Note: the PDK is modified. The flow below ran on IHP SG13G2 with a modified .lib file, in which the cells' delays, pin capacitances and power were randomly rescaled. The results are therefore not those of the original IHP SG13G2. The other PDK files (.lef, .gds, wire RC) are unchanged.

<file path="src/rtl/s_check.sv">
// Read-back checker for the 256-byte S memory: scans every address once and reports
// identity, permutation and XOR-checksum results.
module s_check (
  input  logic       clk,
  input  logic       rst,
  input  logic       en,
  output logic       rdy,
  output logic [7:0] addr,
  output logic       wren,
  input  logic [7:0] rddata,
  output logic       res_valid,
  output logic       is_ident,
  output logic       is_perm,
  output logic [7:0] bad_addr,
  output logic [7:0] xor_sum
);

  localparam logic [1:0] StIdle  = 2'd0;
  localparam logic [1:0] StScan  = 2'd1;
  localparam logic [1:0] StDrain = 2'd2;

  logic [1:0]   state_q;
  logic [255:0] seen_q, seen_d;
  logic [7:0]   xor_q, xor_d;
  logic         dup_q, dup_d;
  logic         found_q, found_d;
  logic [7:0]   bad_q, bad_d;
  logic         cap_valid_q;
  logic [7:0]   cap_addr_q;

  assign wren = 1'b0;

  // Fold the sample tagged by cap_addr into the running results.
  always_comb begin
    seen_d  = seen_q;
    xor_d   = xor_q;
    dup_d   = dup_q;
    found_d = found_q;
    bad_d   = bad_q;
    if (cap_valid_q) begin
      xor_d = xor_q ^ rddata;
      if (seen_q[rddata]) dup_d = 1'b1;
      seen_d[rddata] = 1'b1;
      if ((rddata != cap_addr_q) && !found_q) begin
        found_d = 1'b1;
        bad_d   = cap_addr_q;
      end
    end
  end

  always_ff @(posedge clk) begin
    if (rst) begin
      state_q     <= StIdle;
      rdy         <= 1'b1;
      addr        <= 8'd0;
      res_valid   <= 1'b0;
      is_ident    <= 1'b0;
      is_perm     <= 1'b0;
      bad_addr    <= 8'd0;
      xor_sum     <= 8'd0;
      seen_q      <= '0;
      xor_q       <= 8'd0;
      dup_q       <= 1'b0;
      found_q     <= 1'b0;
      bad_q       <= 8'd0;
      cap_valid_q <= 1'b0;
      cap_addr_q  <= 8'd0;
    end else begin
      case (state_q)
        StIdle: begin
          if (en) begin
            state_q     <= StScan;
            rdy         <= 1'b0;
            addr        <= 8'd0;
            res_valid   <= 1'b0;
            seen_q      <= '0;
            xor_q       <= 8'd0;
            dup_q       <= 1'b0;
            found_q     <= 1'b0;
            bad_q       <= 8'd0;
            cap_valid_q <= 1'b0;
          end
        end
        StScan: begin
          seen_q      <= seen_d;
          xor_q       <= xor_d;
          dup_q       <= dup_d;
          found_q     <= found_d;
          bad_q       <= bad_d;
          cap_valid_q <= 1'b1;
          cap_addr_q  <= addr;
          // addr holds at 255 rather than wrapping; the last datum is caught in drain
          if (addr == 8'd255) state_q <= StDrain;
          else                addr    <= addr + 8'd1;
        end
        StDrain: begin
          seen_q      <= seen_d;
          xor_q       <= xor_d;
          dup_q       <= dup_d;
          found_q     <= found_d;
          bad_q       <= bad_d;
          cap_valid_q <= 1'b0;
          is_perm     <= !dup_d;
          is_ident    <= !found_d;
          bad_addr    <= bad_d;
          xor_sum     <= xor_d;
          res_valid   <= 1'b1;
          rdy         <= 1'b1;
          state_q     <= StIdle;
        end
        default: state_q <= StIdle;
      endcase
    end
  end

endmodule

</file>
<file path="config.mk">
export PLATFORM = ihp-sg13g2
export DESIGN_NAME = s_check
export DESIGN_NICKNAME = d
export VERILOG_FILES = /design/src/rtl/s_check.sv
export SDC_FILE = /design/constraint.sdc
export NUM_CORES = 1
export LEC_CHECK = 0
export BUFFER_PORTS_ARGS = -buffer_cell sg13g2_buf_2
export CORE_MARGIN = 20
export CORE_UTILIZATION = 60
export CTS_CLUSTER_DIAMETER = 60
export CTS_CLUSTER_SIZE = 7
export DETAILED_ROUTE_END_ITERATION = 8
export LIB_FILES = /design/modified/sg13g2_stdcell_typ_1p20V_25C.lib
export PLACE_DENSITY = 0.78
export SETUP_SLACK_MARGIN = 0.05
export SLEW_MARGIN = 20
export SYNTH_ARGS = -nofsm -noshare
export SYNTH_HDL_FRONTEND = slang
export SYNTH_SLANG_ARGS = --single-unit
</file>
<file path="constraint.sdc">
create_clock -name clk -period 2.9 [get_ports clk]
set_input_delay 0.58 -clock clk [delete_from_list [all_inputs] [get_ports clk]]
set_output_delay 0.58 -clock clk [all_outputs]
set_load 0.01 [all_outputs]
</file>
<file path="ihp-sg13g2_excerpts/config.mk">
# From ihp-sg13g2/config.mk (excerpt)
# A value set with ?= is a default, which the design's own settings replace.
export DONT_USE_CELLS += \
sg13g2_lgcp_1 \
sg13g2_sighold \
sg13g2_slgcp_1 \
sg13g2_dfrbp_2
export MIN_ROUTING_LAYER    ?= Metal2
export MAX_ROUTING_LAYER    ?= Metal5
</file>
<file path="ihp-sg13g2_excerpts/tech.lef">
# From ihp-sg13g2/lef/sg13g2_tech.lef (excerpt)
LAYER Metal1
  TYPE ROUTING ;
  DIRECTION HORIZONTAL ;
  PITCH 0.42 ;
  WIDTH 0.16 ;
END Metal1
LAYER Metal2
  TYPE ROUTING ;
  DIRECTION VERTICAL ;
  PITCH 0.48 ;
  WIDTH 0.20 ;
END Metal2
LAYER Metal3
  TYPE ROUTING ;
  DIRECTION HORIZONTAL ;
  PITCH 0.42 ;
  WIDTH 0.20 ;
END Metal3
LAYER Metal4
  TYPE ROUTING ;
  DIRECTION VERTICAL ;
  PITCH 0.48 ;
  WIDTH 0.20 ;
END Metal4
LAYER Metal5
  TYPE ROUTING ;
  DIRECTION HORIZONTAL ;
  PITCH 0.42 ;
  WIDTH 0.20 ;
END Metal5
# From ihp-sg13g2/lef/sg13g2_stdcell.lef (excerpt)
SITE CoreSite
  CLASS CORE ;
  SIZE 0.48 BY 3.78 ;
END CoreSite
</file>
<file path="ihp-sg13g2_excerpts/setRC.tcl">
# From ihp-sg13g2/setRC.tcl (excerpt)
# Resistance in kohm and capacitance in pF, per um of wire. Final timing uses extracted values instead.
set_layer_rc -layer Metal2 -resistance 2.53519E-03 -capacitance 1.69121E-04
set_layer_rc -layer Metal3 -resistance 1.54329E-03 -capacitance 1.82832E-04
set_layer_rc -layer Metal4 -resistance 6.31424E-04 -capacitance 1.66454E-04
set_layer_rc -layer Metal5 -resistance 6.84051E-04 -capacitance 8.57431E-05
set_wire_rc -signal -resistance 2.07259E-03 -capacitance 1.73072E-04
set_wire_rc -clock -resistance 2.48603E-03 -capacitance 1.44812E-04
</file>
<file path="ihp-sg13g2_excerpts/modified/cells.lib">
/* modified .lib: these are not the original PDK's values */
/* An excerpt, not the whole library; the values are the modified ones that the flow read. Cells:
   for some kinds of gate, the type with the most total area after synthesis. Some cells of the
   worst setup path after synthesis are included. Delay tables are given for some arcs of that path,
   cut to the rows and columns near its slews and loads. Where several tables fit an arc's edges,
   the slowest sets its delay; tables that set no delay on this path are left out. The other tables
   are samples, cut to their first index points. Everything else is left out. */
/* /design/modified/sg13g2_stdcell_typ_1p20V_25C.lib (modified) */
library (sg13g2_stdcell_typ_1p20V_25C) {
  delay_model : table_lookup;
  capacitive_load_unit (1,pf);
  leakage_power_unit : "1pW";
  time_unit : "1ns";
  voltage_unit : "1V";
  input_threshold_pct_fall : 50;
  input_threshold_pct_rise : 50;
  nom_voltage : 1.2;
  output_threshold_pct_fall : 50;
  output_threshold_pct_rise : 50;
  slew_lower_threshold_pct_fall : 20;
  slew_lower_threshold_pct_rise : 20;
  slew_upper_threshold_pct_fall : 80;
  slew_upper_threshold_pct_rise : 80;
  power_lut_template (POWER_7x7ds1) {
    variable_1 : input_transition_time;
    variable_2 : total_output_net_capacitance;
  }
  lu_table_template (TIMING_DELAY_7x7ds1) {
    variable_1 : input_net_transition;
    variable_2 : total_output_net_capacitance;
  }
  power_lut_template (passive_POWER_7x1ds1) {
    variable_1 : input_transition_time;
  }
  cell (sg13g2_a21o_1) {
    area : 12.7008;
    pin (X) {
      direction : "output";
      function : "((A1*A2)+B1)";
      timing () {
        related_pin : "A2";
        timing_sense : positive_unate;
        timing_type : combinational;
        when : "!B1";
        cell_rise (TIMING_DELAY_7x7ds1) {
          index_1 ("0.0186, 0.0966, 0.174");
          index_2 ("0.001, 0.0234");
          values ( \
            "0.0914662, 0.1677", \
            "0.127344, 0.204036", \
            "0.153545, 0.231419" \
          );
        }
      }
    }
    pin (A1) {
      direction : "input";
      capacitance : 0.00220124;
      rise_capacitance : 0.00219508;
      fall_capacitance : 0.0022074;
    }
    pin (A2) {
      direction : "input";
      capacitance : 0.00227395;
      rise_capacitance : 0.00230963;
      fall_capacitance : 0.00223826;
    }
    pin (B1) {
      direction : "input";
      capacitance : 0.00213162;
      rise_capacitance : 0.00218373;
      fall_capacitance : 0.00207952;
    }
  }
  cell (sg13g2_a21oi_1) {
    area : 9.072;
    cell_leakage_power : 52.6594;
    pin (Y) {
      direction : "output";
      function : "!((A1*A2)+B1)";
      internal_power () {
        related_pin : "B1";
        rise_power (POWER_7x7ds1) {
          index_1 ("0.0186, 0.0966, 0.174");
          index_2 ("0.001, 0.0234, 0.039");
          values ( \
            "0.00246935, 0.00296204, 0.00291659", \
            "0.0024039, 0.00268801, 0.0027409", \
            "0.00257347, 0.00260372, 0.00266924" \
          );
        }
      }
    }
    pin (A1) {
      direction : "input";
      capacitance : 0.00244128;
      rise_capacitance : 0.0024186;
      fall_capacitance : 0.00246396;
    }
    pin (A2) {
      direction : "input";
      capacitance : 0.00247009;
      rise_capacitance : 0.00250761;
      fall_capacitance : 0.00243256;
    }
    pin (B1) {
      direction : "input";
      capacitance : 0.00233141;
      rise_capacitance : 0.00238853;
      fall_capacitance : 0.00227431;
    }
  }
  cell (sg13g2_and2_1) {
    area : 9.072;
    cell_leakage_power : 52.2918;
    pin (X) {
      direction : "output";
      function : "(A*B)";
      timing () {
        related_pin : "B";
        timing_sense : positive_unate;
        timing_type : combinational;
        cell_rise (TIMING_DELAY_7x7ds1) {
          index_1 ("0.174, 0.3294, 0.6408");
          index_2 ("0.001, 0.0234");
          values ( \
            "0.132689, 0.209185", \
            "0.165525, 0.244747", \
            "0.210487, 0.298065" \
          );
        }
      }
    }
    pin (A) {
      direction : "input";
      capacitance : 0.00236458;
      rise_capacitance : 0.00236626;
      fall_capacitance : 0.00236289;
    }
    pin (B) {
      direction : "input";
      capacitance : 0.00235859;
      rise_capacitance : 0.00240823;
      fall_capacitance : 0.00230895;
    }
  }
  cell (sg13g2_buf_16) {
    area : 45.36;
    pin (X) {
      direction : "output";
      function : "A";
      timing () {
        related_pin : "A";
        timing_sense : positive_unate;
        timing_type : combinational;
        cell_rise (TIMING_DELAY_7x7ds1) {
          index_1 ("0.0186, 0.0966");
          index_2 ("0.001, 0.3744, 0.624");
          values ( \
            "0.0710814, 0.165026, 0.220984", \
            "0.118885, 0.214346, 0.270185" \
          );
        }
      }
    }
    pin (A) {
      direction : "input";
      capacitance : 0.0131284;
      rise_capacitance : 0.0133486;
      fall_capacitance : 0.0129083;
    }
  }
  cell (sg13g2_buf_8) {
    area : 23.5872;
    cell_leakage_power : 533.371;
    pin (X) {
      direction : "output";
      function : "A";
    }
    pin (A) {
      direction : "input";
      capacitance : 0.00659565;
      rise_capacitance : 0.00670581;
      fall_capacitance : 0.00648549;
    }
  }
  cell (sg13g2_dfrbpq_1) {
    area : 48.9888;
    cell_leakage_power : 245.048;
    pin (Q) {
      direction : "output";
      function : "IQ";
      timing () {
        related_pin : "CLK";
        timing_sense : non_unate;
        timing_type : rising_edge;
        cell_rise (TIMING_DELAY_7x7ds1) {
          index_1 ("0.0186, 0.0966");
          index_2 ("0.001, 0.0234");
          values ( \
            "0.226652, 0.321256", \
            "0.28113, 0.376568" \
          );
        }
      }
    }
    pin (CLK) {
      direction : "input";
      capacitance : 0.00185569;
      rise_capacitance : 0.00198946;
      fall_capacitance : 0.00169961;
      internal_power () {
        rise_power (passive_POWER_7x1ds1) {
          index_1 ("0.0186, 0.0966");
          values ( \
            "0.0119305, 0.0115133" \
          );
        }
      }
    }
    pin (D) {
      direction : "input";
      capacitance : 0.000951145;
      rise_capacitance : 0.000944385;
      fall_capacitance : 0.000957912;
    }
    pin (RESET_B) {
      direction : "input";
      capacitance : 0.00340806;
      rise_capacitance : 0.00341472;
      fall_capacitance : 0.00340251;
    }
    ff (IQ,IQN) {
      clear : "RESET_B'";
      clocked_on : "CLK";
      next_state : "D";
    }
  }
  cell (sg13g2_inv_1) {
    area : 5.4432;
    cell_leakage_power : 43.4722;
    pin (Y) {
      direction : "output";
      function : "!(A)";
      timing () {
        related_pin : "A";
        timing_sense : negative_unate;
        timing_type : combinational;
        cell_rise (TIMING_DELAY_7x7ds1) {
          index_1 ("0.0186, 0.0966, 0.174");
          index_2 ("0.001, 0.0234, 0.039");
          values ( \
            "0.0310527, 0.128194, 0.193487", \
            "0.0601484, 0.192342, 0.260236", \
            "0.0746835, 0.243155, 0.318968" \
          );
        }
      }
    }
    pin (A) {
      direction : "input";
      capacitance : 0.00246601;
      rise_capacitance : 0.00251051;
      fall_capacitance : 0.00242151;
    }
  }
  cell (sg13g2_mux4_1) {
    area : 38.1024;
    cell_leakage_power : 274.335;
    pin (X) {
      direction : "output";
      function : "(A0*(!S0*!S1))+(A1*(S0*!S1))+(A2*(!S0*S1))+(A3*(S0*S1))";
      timing () {
        related_pin : "A3";
        timing_sense : positive_unate;
        timing_type : combinational;
        cell_fall (TIMING_DELAY_7x7ds1) {
          index_1 ("0.0186, 0.0966");
          index_2 ("0.001, 0.0234");
          values ( \
            "0.291798, 0.429405", \
            "0.343788, 0.481154" \
          );
        }
      }
    }
    pin (A0) {
      direction : "input";
      capacitance : 0.0028937;
      rise_capacitance : 0.00293892;
      fall_capacitance : 0.00284848;
    }
    pin (A1) {
      direction : "input";
      capacitance : 0.00287013;
      rise_capacitance : 0.00291257;
      fall_capacitance : 0.0028277;
    }
    pin (A2) {
      direction : "input";
      capacitance : 0.00289229;
      rise_capacitance : 0.00293571;
      fall_capacitance : 0.00284887;
    }
    pin (A3) {
      direction : "input";
      capacitance : 0.00295652;
      rise_capacitance : 0.00299873;
      fall_capacitance : 0.00291431;
    }
    pin (S0) {
      direction : "input";
      capacitance : 0.00857873;
      rise_capacitance : 0.0102239;
      fall_capacitance : 0.00693358;
    }
    pin (S1) {
      direction : "input";
      capacitance : 0.00521877;
      rise_capacitance : 0.00527623;
      fall_capacitance : 0.00516131;
    }
  }
  cell (sg13g2_nand2_1) {
    area : 7.2576;
    cell_leakage_power : 40.6228;
    pin (Y) {
      direction : "output";
      function : "!(A*B)";
    }
    pin (A) {
      direction : "input";
      capacitance : 0.00225103;
      rise_capacitance : 0.00228356;
      fall_capacitance : 0.00221849;
    }
    pin (B) {
      direction : "input";
      capacitance : 0.00232293;
      rise_capacitance : 0.0024149;
      fall_capacitance : 0.00223096;
    }
  }
  cell (sg13g2_nand4_1) {
    area : 10.8864;
    pin (Y) {
      direction : "output";
      function : "!(A*B*C*D)";
      timing () {
        related_pin : "C";
        timing_sense : negative_unate;
        timing_type : combinational;
        cell_fall (TIMING_DELAY_7x7ds1) {
          index_1 ("0.0186, 0.0966, 0.174");
          index_2 ("0.001, 0.0234");
          values ( \
            "0.0910682, 0.295681", \
            "0.120566, 0.330167", \
            "0.141177, 0.360145" \
          );
        }
      }
    }
    pin (A) {
      direction : "input";
      capacitance : 0.0022394;
      rise_capacitance : 0.00226393;
      fall_capacitance : 0.00221487;
    }
    pin (B) {
      direction : "input";
      capacitance : 0.00234807;
      rise_capacitance : 0.00242344;
      fall_capacitance : 0.00227268;
    }
    pin (C) {
      direction : "input";
      capacitance : 0.00236267;
      rise_capacitance : 0.00244797;
      fall_capacitance : 0.00227738;
    }
    pin (D) {
      direction : "input";
      capacitance : 0.00233949;
      rise_capacitance : 0.00243459;
      fall_capacitance : 0.00224439;
    }
  }
  cell (sg13g2_nor2_1) {
    area : 7.2576;
    cell_leakage_power : 39.8033;
    pin (Y) {
      direction : "output";
      function : "!(A+B)";
      internal_power () {
        related_pin : "B";
        rise_power (POWER_7x7ds1) {
          index_1 ("0.0186, 0.0966");
          index_2 ("0.001, 0.0234, 0.039");
          values ( \
            "0.00392906, 0.00466396, 0.00466837", \
            "0.00378234, 0.00421842, 0.0042809" \
          );
        }
      }
    }
    pin (A) {
      direction : "input";
      capacitance : 0.00206766;
      rise_capacitance : 0.00204828;
      fall_capacitance : 0.00208704;
    }
    pin (B) {
      direction : "input";
      capacitance : 0.00198496;
      rise_capacitance : 0.00203508;
      fall_capacitance : 0.00193483;
    }
  }
  cell (sg13g2_nor4_2) {
    area : 21.7728;
    pin (Y) {
      direction : "output";
      function : "!(A+B+C+D)";
      timing () {
        related_pin : "D";
        timing_sense : negative_unate;
        timing_type : combinational;
        cell_rise (TIMING_DELAY_7x7ds1) {
          index_1 ("0.0966, 0.174");
          index_2 ("0.001, 0.0468");
          values ( \
            "0.145382, 0.614092", \
            "0.175409, 0.659964" \
          );
        }
      }
    }
    pin (A) {
      direction : "input";
      capacitance : 0.00391604;
      rise_capacitance : 0.0038708;
      fall_capacitance : 0.00396127;
    }
    pin (B) {
      direction : "input";
      capacitance : 0.00388767;
      rise_capacitance : 0.00387587;
      fall_capacitance : 0.00389946;
    }
    pin (C) {
      direction : "input";
      capacitance : 0.003857;
      rise_capacitance : 0.0038761;
      fall_capacitance : 0.0038379;
    }
    pin (D) {
      direction : "input";
      capacitance : 0.0037631;
      rise_capacitance : 0.0038887;
      fall_capacitance : 0.0036375;
    }
  }
  cell (sg13g2_o21ai_1) {
    area : 9.072;
    cell_leakage_power : 64.5864;
    pin (Y) {
      direction : "output";
      function : "!((A1+A2)*B1)";
      timing () {
        related_pin : "A1";
        timing_sense : negative_unate;
        timing_type : combinational;
        cell_rise (TIMING_DELAY_7x7ds1) {
          index_1 ("0.0186, 0.0966, 0.174");
          index_2 ("0.001, 0.0234, 0.039");
          values ( \
            "0.0868939, 0.290715, 0.430279", \
            "0.123953, 0.332842, 0.472774", \
            "0.148049, 0.368895, 0.509339" \
          );
        }
      }
    }
    pin (A1) {
      direction : "input";
      capacitance : 0.00249495;
      rise_capacitance : 0.00256349;
      fall_capacitance : 0.0024264;
    }
    pin (A2) {
      direction : "input";
      capacitance : 0.00247204;
      rise_capacitance : 0.00261038;
      fall_capacitance : 0.00233371;
    }
    pin (B1) {
      direction : "input";
      capacitance : 0.00237513;
      rise_capacitance : 0.00244172;
      fall_capacitance : 0.00230853;
    }
  }
  cell (sg13g2_or2_1) {
    area : 9.072;
    cell_leakage_power : 94.2139;
    pin (X) {
      direction : "output";
      function : "(A+B)";
      timing () {
        related_pin : "A";
        timing_sense : positive_unate;
        timing_type : combinational;
        cell_rise (TIMING_DELAY_7x7ds1) {
          index_1 ("0.0186, 0.0966");
          index_2 ("0.001, 0.0234");
          values ( \
            "0.0834227, 0.181065", \
            "0.138425, 0.236841" \
          );
        }
      }
    }
    pin (A) {
      direction : "input";
      capacitance : 0.00222187;
      rise_capacitance : 0.00221337;
      fall_capacitance : 0.00223037;
    }
    pin (B) {
      direction : "input";
      capacitance : 0.00206741;
      rise_capacitance : 0.00211406;
      fall_capacitance : 0.00202074;
    }
  }
  cell (sg13g2_tiehi) {
    area : 7.2576;
    cell_leakage_power : 27.8717;
    pin (L_HI) {
      direction : "output";
      function : "1";
    }
  }
  cell (sg13g2_xnor2_1) {
    area : 14.5152;
    cell_leakage_power : 75.9591;
    pin (Y) {
      direction : "output";
      function : "!(A^B)";
      timing () {
        related_pin : "A";
        timing_sense : non_unate;
        timing_type : combinational;
        cell_rise (TIMING_DELAY_7x7ds1) {
          index_1 ("0.0186, 0.0966, 0.174");
          index_2 ("0.001, 0.0234, 0.039");
          values ( \
            "0.08377, 0.287079, 0.425574", \
            "0.126184, 0.336618, 0.475674", \
            "0.152533, 0.379405, 0.519662" \
          );
        }
      }
    }
    pin (A) {
      direction : "input";
      capacitance : 0.004385;
      rise_capacitance : 0.00441088;
      fall_capacitance : 0.00435911;
    }
    pin (B) {
      direction : "input";
      capacitance : 0.00396888;
      rise_capacitance : 0.0039855;
      fall_capacitance : 0.00395227;
    }
  }
}
</file>
The following results are with the modified .lib, not the original.
Word-level counts from Yosys, hierarchy flattened --
Index checks and enable logic that the tools add are counted.
Word-level totals: register bits 313, latch bits 0, memory bits (writable) 0, ROM bits 0, input port bits 11, output and inout port bits 29, logic and storage cells 72, memories 0
Cells by class: add/sub/neg operators 1, multipliers 0, divide/modulo/power cells 0, $lt $le $gt $ge 2, equality and inequality tests 8, shift operators 0, mux-type cells 27, bitwise logic cells 2, reduce and logical (&&, ||, !) cells 17
Operator list (number):
- 256-bit two-way mux | 2
- 256-bit case mux with 2 select lines | 1
- 256-bit OR | 1
- 8-bit case mux with 2 select lines | 3
- 8-bit two-way mux | 5
- 8-bit by 9-bit less-than comparator with 1-bit output, second input constant | 1
- 8-bit by 1-bit adder with 8-bit output, second input constant | 1
- 1-bit binary-select mux with 8-bit select | 1
- 1-bit demux with 8-bit select | 1
- 8-bit == test, second input constant | 1
- 8-bit by 1-bit >= comparator with 1-bit output, second input constant | 1
- 8-bit inequality test | 1
- 2-bit AND reduction | 4
- 8-bit bitwise XOR | 1
- 1-bit two-way mux | 7
- 2-bit inequality test, second input constant | 3
- 1-bit case mux with 2 select lines | 3
- 3-bit AND reduction | 2
- 2-bit nonzero test | 3
- 2-bit two-way mux | 2
- 2-bit case mux with 2 select lines | 1
- 1-bit logical NOT | 3
- 1-bit case mux with 3 select lines | 1
- 3-bit nonzero test | 1
- 6 further kinds | 7

Logic depth before layout (Yosys ltp) --
depth after elaboration 7, depth in mapped cells 14, gate-level depth less buffers 7

Least setup slack after synthesis --
No wires, ideal clock.
path kind input -> register, start input rddata[0], end register is_perm, library setup time 0.170 ns, arrival time 2.057 ns, data required time 2.730 ns, slack 0.673 ns, cell stages on the path 9, path buffers 2, cells stage by stage buf_16 buf_16 mux2_1 mux4_1 a221oi_1 nand4_1 nor4_2 and2_1 a21o_1
On the way: word-level cells in the longest chain between the ends 5
Ends and longest elaborated chain:
- start, declared | line 10 | input logic [7:0] rddata,
- 1-bit binary-select mux with 8-bit select | line 42 | if (seen_q[rddata]) dup_d = 1'b1;
- 1-bit two-way mux (not written as such) | line 42
- 1-bit two-way mux | line 42
- 1-bit two-way mux | line 40 | if (cap_valid_q) begin
- 1-bit logical NOT | line 103 | is_perm <= !dup_d;
- end signal, assigned | line 103
- end, declared | line 13 | output logic is_perm,
No other way between the ends. The select of a mux whose other input is x is not followed. A chain may end at the register's enable or synchronous reset.

Worst setup path in the final report --
start register state_q[0], end register seen_q[6]
On the way: word-level cells in the longest chain between the ends 4, elaborated cells on any way between the ends 9, classes of those cells eq/ne: 4; mux: 1; reduce/logical: 4
Ends and longest elaborated chain:
- start, declared | line 22 | logic [1:0] state_q;
- start signal, assigned | line 53 | state_q <= StIdle;
- start signal, assigned | line 72 | state_q <= StScan;
- start signal, assigned | line 93 | if (addr == 8'd255) state_q <= StDrain;
- 2-bit by 1-bit == test with 1-bit output / 2-bit == test (equally long branches) | line 69 | case (state_q)
- 2-bit OR reduction (no source line)
- 2-bit by 1-bit inequality test with 1-bit output (no source line) / 2-bit nonzero test (equally long branches)
- 3-bit AND reduction (no source line)
- end signal, assigned | line 85 | seen_q <= seen_d;
- end signal, assigned | line 97 | seen_q <= seen_d;
- end, declared | line 23 | logic [255:0] seen_q, seen_d;
Several ways; a longest one is shown, not always the timed one.

Use of the excerpt's cells after synthesis --
Instances and area:
- dfrbpq_1 | number 313, area 15333.5 µm²
- a21oi_1 | number 276, area 2503.9 µm²
- nor2_1 | number 303, area 2199.1 µm²
- mux4_1 | number 55, area 2095.6 µm²
- buf_8 | number 27, area 636.9 µm²
- nand2_1 | number 72, area 522.5 µm²
- buf_16 | number 7, area 317.5 µm²
- xnor2_1 | number 18, area 261.3 µm²
- nand4_1 | number 17, area 185.1 µm²
- inv_1 | number 26, area 141.5 µm²
- and2_1 | number 13, area 117.9 µm²
- o21ai_1 | number 12, area 108.9 µm²
- a21o_1 | number 4, area 50.8 µm²
- or2_1 | number 5, area 45.4 µm²
- nor4_2 | number 2, area 43.5 µm²
- tiehi | number 1, area 7.3 µm²
- types not in the excerpt (22) | number 326, area 3367.8 µm²
- total | number 1477, area 27938.4 µm²

Slew, load and delay along the worst setup path after synthesis --
No wires, ideal clock.
Launch: path kind input -> register, input arrival 0.5800 ns
Arcs:
- buf_16 | pins A->X, transitions rise->rise, input transition 0.0000 ns, fanout 3, output load 0.0400 pF, cell delay 0.0695 ns, output arrival 0.6495 ns
- buf_16 | pins A->X, transitions rise->rise, input transition 0.0293 ns, fanout 10, output load 0.0808 pF, cell delay 0.0978 ns, output arrival 0.7472 ns
- mux2_1 | pins S->X, transitions rise->fall, input transition 0.0436 ns, fanout 1, output load 0.0029 pF, cell delay 0.2634 ns, output arrival 1.0106 ns
- mux4_1 | pins A3->X, transitions fall->fall, input transition 0.0602 ns, fanout 1, output load 0.0024 pF, cell delay 0.3281 ns, output arrival 1.3387 ns
- a221oi_1 | pins B2->Y, transitions fall->rise, input transition 0.0624 ns, fanout 1, output load 0.0024 pF, cell delay 0.1475 ns, output arrival 1.4862 ns
- nand4_1 | pins C->Y, transitions rise->fall, input transition 0.1106 ns, fanout 1, output load 0.0036 pF, cell delay 0.1492 ns, output arrival 1.6354 ns
- nor4_2 | pins D->Y, transitions fall->rise, input transition 0.0972 ns, fanout 2, output load 0.0049 pF, cell delay 0.1857 ns, output arrival 1.8210 ns
- and2_1 | pins B->X, transitions rise->rise, input transition 0.1863 ns, fanout 1, output load 0.0023 pF, cell delay 0.1398 ns, output arrival 1.9608 ns
- a21o_1 | pins A2->X, transitions rise->rise, input transition 0.0303 ns, fanout 1, output load 0.0009 pF, cell delay 0.0967 ns, output arrival 2.0575 ns
End of the path: arrival time 2.0575 ns, data required time 2.7301 ns, slack 0.6726 ns

The following results are with the modified .lib, not the original.
==> results by group <==
Synthesis
  • Average footprint of a synthesized cell: 18.9 µm²
  • Area contributors post-synth: sg13g2_dfrbpq_1 55%, sg13g2_a21oi_1 9.0%, sg13g2_nor2_1 7.9%
  • Register area share after synthesis: 54.9%
  • Netlist Area Pre-Place: 27900 µm²
  • Cell taking the most area after synthesis: sg13g2_dfrbpq_1
  • Number of distinct library cells after synthesis: 38
  • Flops & latches, synth: 313
  • Post-synth top area share: 54.9%
  • Top cells by count, synth: 313 x sg13g2_dfrbpq_1, 303 x sg13g2_nor2_1, 276 x sg13g2_a21oi_1
  • Cell count after synthesis: 1477
  • Leading cell type by number of instances after synthesis: sg13g2_dfrbpq_1
  • Flip-flop cell with the highest count after synthesis: sg13g2_dfrbpq_1
  • Yosys warning total: 1

Floorplan
  • Floorplan die height: 256 µm
  • Placement row count: 56
  • Standard cell core area: 45600 µm²
  • Die X: 256 µm
  • Die area: 65400 µm²
  • Number of top-level pins: 40
  • Starting Density: 61.2%
  • Tapcell Cnt: 0

Clocking
  • CTS sink cnt: 313
  • Post-CTS Setup Bufs: 0
  • Inserted Clock Buffers: 54
  • CTS tree: built
  • Clock H-tree levels: 3
  • Clock tree root buffer cell: sg13g2_buf_8
  • Maximum clock path buffer count: 3
  • Clock slew at reported path FFs: 30 ps
  • Clock insertion delay at the later pin of the skew report: 390 ps
  • Count of hold buffers inserted by post-cts repair: 0

Outcome
  • Outcome: finished, final reports clean

Detailed routing
  • Routed length per placed instance: 27.6 µm
  • Violation count after the first detailed-routing iteration: 792
  • Detail-routed via count per cell: 6.11
  • Number of design rule violations left after detail routing: 0
  • Final WL: 54300 µm
  • Routed Antenna Nets: 0
  • Drt pass-1 iters: 7
  • Overall via count from detail_route: 12032

STA
  • Worst-case clock skew: 9.88 ps
  • Max-fanout violation count: 0
  • Final Hold Vio Count: 0
  • Crit path setup slack, layout: 319 ps
  • Worst-Margin Slew: 748 ps
  • Post-route clock period utilization: 89.0%
  • Fin. max-slew vios: 0
  • Fmax: 388 MHz
  • Period minus WS final: 2580 ps
  • Final hold slack: 399 ps
  • Final setup violating endpoints: 0
  • Max_slew headroom: 70.2%
  • RSZ-0062 raised after global routing: true

Global route
  • Via count of the first global-routing pass: 12150
  • Global Route Usage Sum: 11.0%
  • Global-route wire length before repair: 84700 µm
  • Remaining global-route overflow: 0
  • Number of antenna violations at the first check in global routing: 0
  • Pin count of the biggest net entering global routing: 9

Final layout
  • ANT cells: 0
  • Post-layout nets: 1977
  • Share of layout cells above drive strength 1: 9.24%
  • Filler Cells Inserted: 2026
  • Area growth from synthesis to layout: 17.4%

Pwr
  • Lkg Pwr: 510 nW
  • Total Power Consumption: 0.0121 W
  • Total power divided by cell area: 370 nW/µm²
  • IR Drop Worst-Case VDD: 0.00776 V

Setup path
  • Worst Setup Start Kind: flip-flop
  • Delay of the slowest cell on the worst path: 400 ps
  • Cell-by-cell trace of the critical path: inv_4 > nor2_2 > or2_1 > a22oi_1 > buf_1 > nor2b_1 > buf_1 > a21oi_1 > nor2_1
  • Crit. Startpoint: state_q[0]$_SDFFE_PP0P_
  • Setup CP Type: flip-flop to flip-flop
  • Critical path fanouts, max: 8
  • Required time reported for the critical path endpoint: 3090 ps
  • Slowest library cell on the worst path: sg13g2_dfrbpq_1
  • Arrival time worst endpoint: 2770 ps
  • Worst R2R Start: state_q[0]$_SDFFE_PP0P_
  • Library cell appearing most often on the critical path: sg13g2_buf_1
  • Crit path capture type: flip-flop

Worst hold path
  • Class of the worst hold path: flip-flop to flip-flop
  • Worst min-delay path startpoint: rdy$_SDFFE_PP1P_

Placement
  • Total of buffers placed on input and output ports: 38
  • GP Congestion: 0.487
  • Setup Slack @ Placement: -118 ps
  • Half-perimeter wire length of the detailed placement result: 41800 µm

Job
  • Count of maximum capacitance violations: 0
worst max-delay path: cells and delay by family (launching register included):
family | cells | cell delay, ps
simple gates | 4 | 940
buf+inv | 3 | 660
flops | 1 | 400
compound gates | 2 | 390
report_power, final:
group,total [W],switching (W),internal [W]
sequential,0.00633,0.00000612,0.00632
combinational,0.000454,0.000238,0.000216
clock,0.00536,0.00104,0.00432
total,0.0121,0.00128,0.0109
kinds of logic (layout without fill, tap and decap cells):
logic type | after synthesis | count (layout) | share of synthesized area, %
and+or+nand+nor | 535 | 535 | 15.5
AOI/OAI and AO/OA | 341 | 341 | 11.6
DFF | 313 | 313 | 54.9
buffers and inverters | 184 | 364 | 7.74
muxes | 82 | 82 | 9.25
xor gates and xnor gates | 20 | 20 | 1.04
other | 2 | 314 | 0.0520
layout by cell type, fill, tap and decap left out, drive strengths merged, types with 2 or more instances in the layout:
| master | n |
|---|---|
| inv | 28 |
| dfrbpq | 313 |
| and4 | 2 |
| or2 | 5 |
| nor3 | 18 |
| nor4 | 10 |
| a221oi | 6 |
| mux2 | 27 |
| a22oi | 40 |
| xnor2 | 18 |
| buf | 336 |
| nor2 | 324 |
| tiehi | 313 |
| nand3 | 21 |
| a21oi | 279 |
| nand2 | 72 |
| xor2 | 2 |
| nor2b | 25 |
| nand2b | 24 |
| nand4 | 17 |
| nand3b | 2 |
| a21o | 4 |
| mux4 | 55 |
| and2 | 13 |
| o21ai | 12 |
metal layers:
layer   vias to the layer above  global-route usage, %  routed length [µm]
Metal5                        -                      0                 123
Metal4                       16                  0.327                3070
Metal3                      472                   16.2               22600
Metal2                     5508                   28.8               28500
Metal1                     6036                      -                   -
final cells by class:
cell class              instances  area, µm²  share of cell area (%)
repair buffers                277       2170                    6.62
multi-input cells             978      10400                    31.8
flip-flops and latches        313      15300                    46.8
inverters                      28        163                   0.498
clock buffers                  59       2410                    7.34
tie cells                     314       2280                    6.95
metrics by stage:
step | setup TNS (ps) | cell area (µm²) | std cells | utilization, %
finish | 0 | 32800 | 1969 | 71.9
global placement | -463 | 30400 | 1910 | 66.6
floorplan | 0 | 30200 | 1789 | -
detailed placement | -990 | 30400 | 1910 | 66.6
CTS | 0 | 32800 | 1969 | 71.9
global route | 0 | 32800 | 1969 | 71.9
state kept, by name (all words and copies together), names as in the netlist, 2 cells and up:
register	flops
addr	8
cap_addr_q	8
bad_addr	8
xor_sum	8
bad_q	8
state_q	2
xor_q	8
seen_q	256
what timing repair did:
action,4_1_cts,5_1_grt
gates resized for setup,0,4
endpoints found under the setup margin,0,31
hold endpoints to repair,0,0
worst paths after layout:
| check | depth (start not counted) | endpoint | slack (ps) |
|---|---|---|---|
| worst max register to register | 9 | seen_q[6]$_SDFFE_PP0P_ | 320 |
| worst min register to register | 2 | rdy$_SDFFE_PP1P_ | 400 |
| worst min-delay path | 2 | rdy$_SDFFE_PP1P_ | 400 |
| worst max-delay path | 9 | seen_q[6]$_SDFFE_PP0P_ | 320 |
Power figures use the tool's default switching activity.
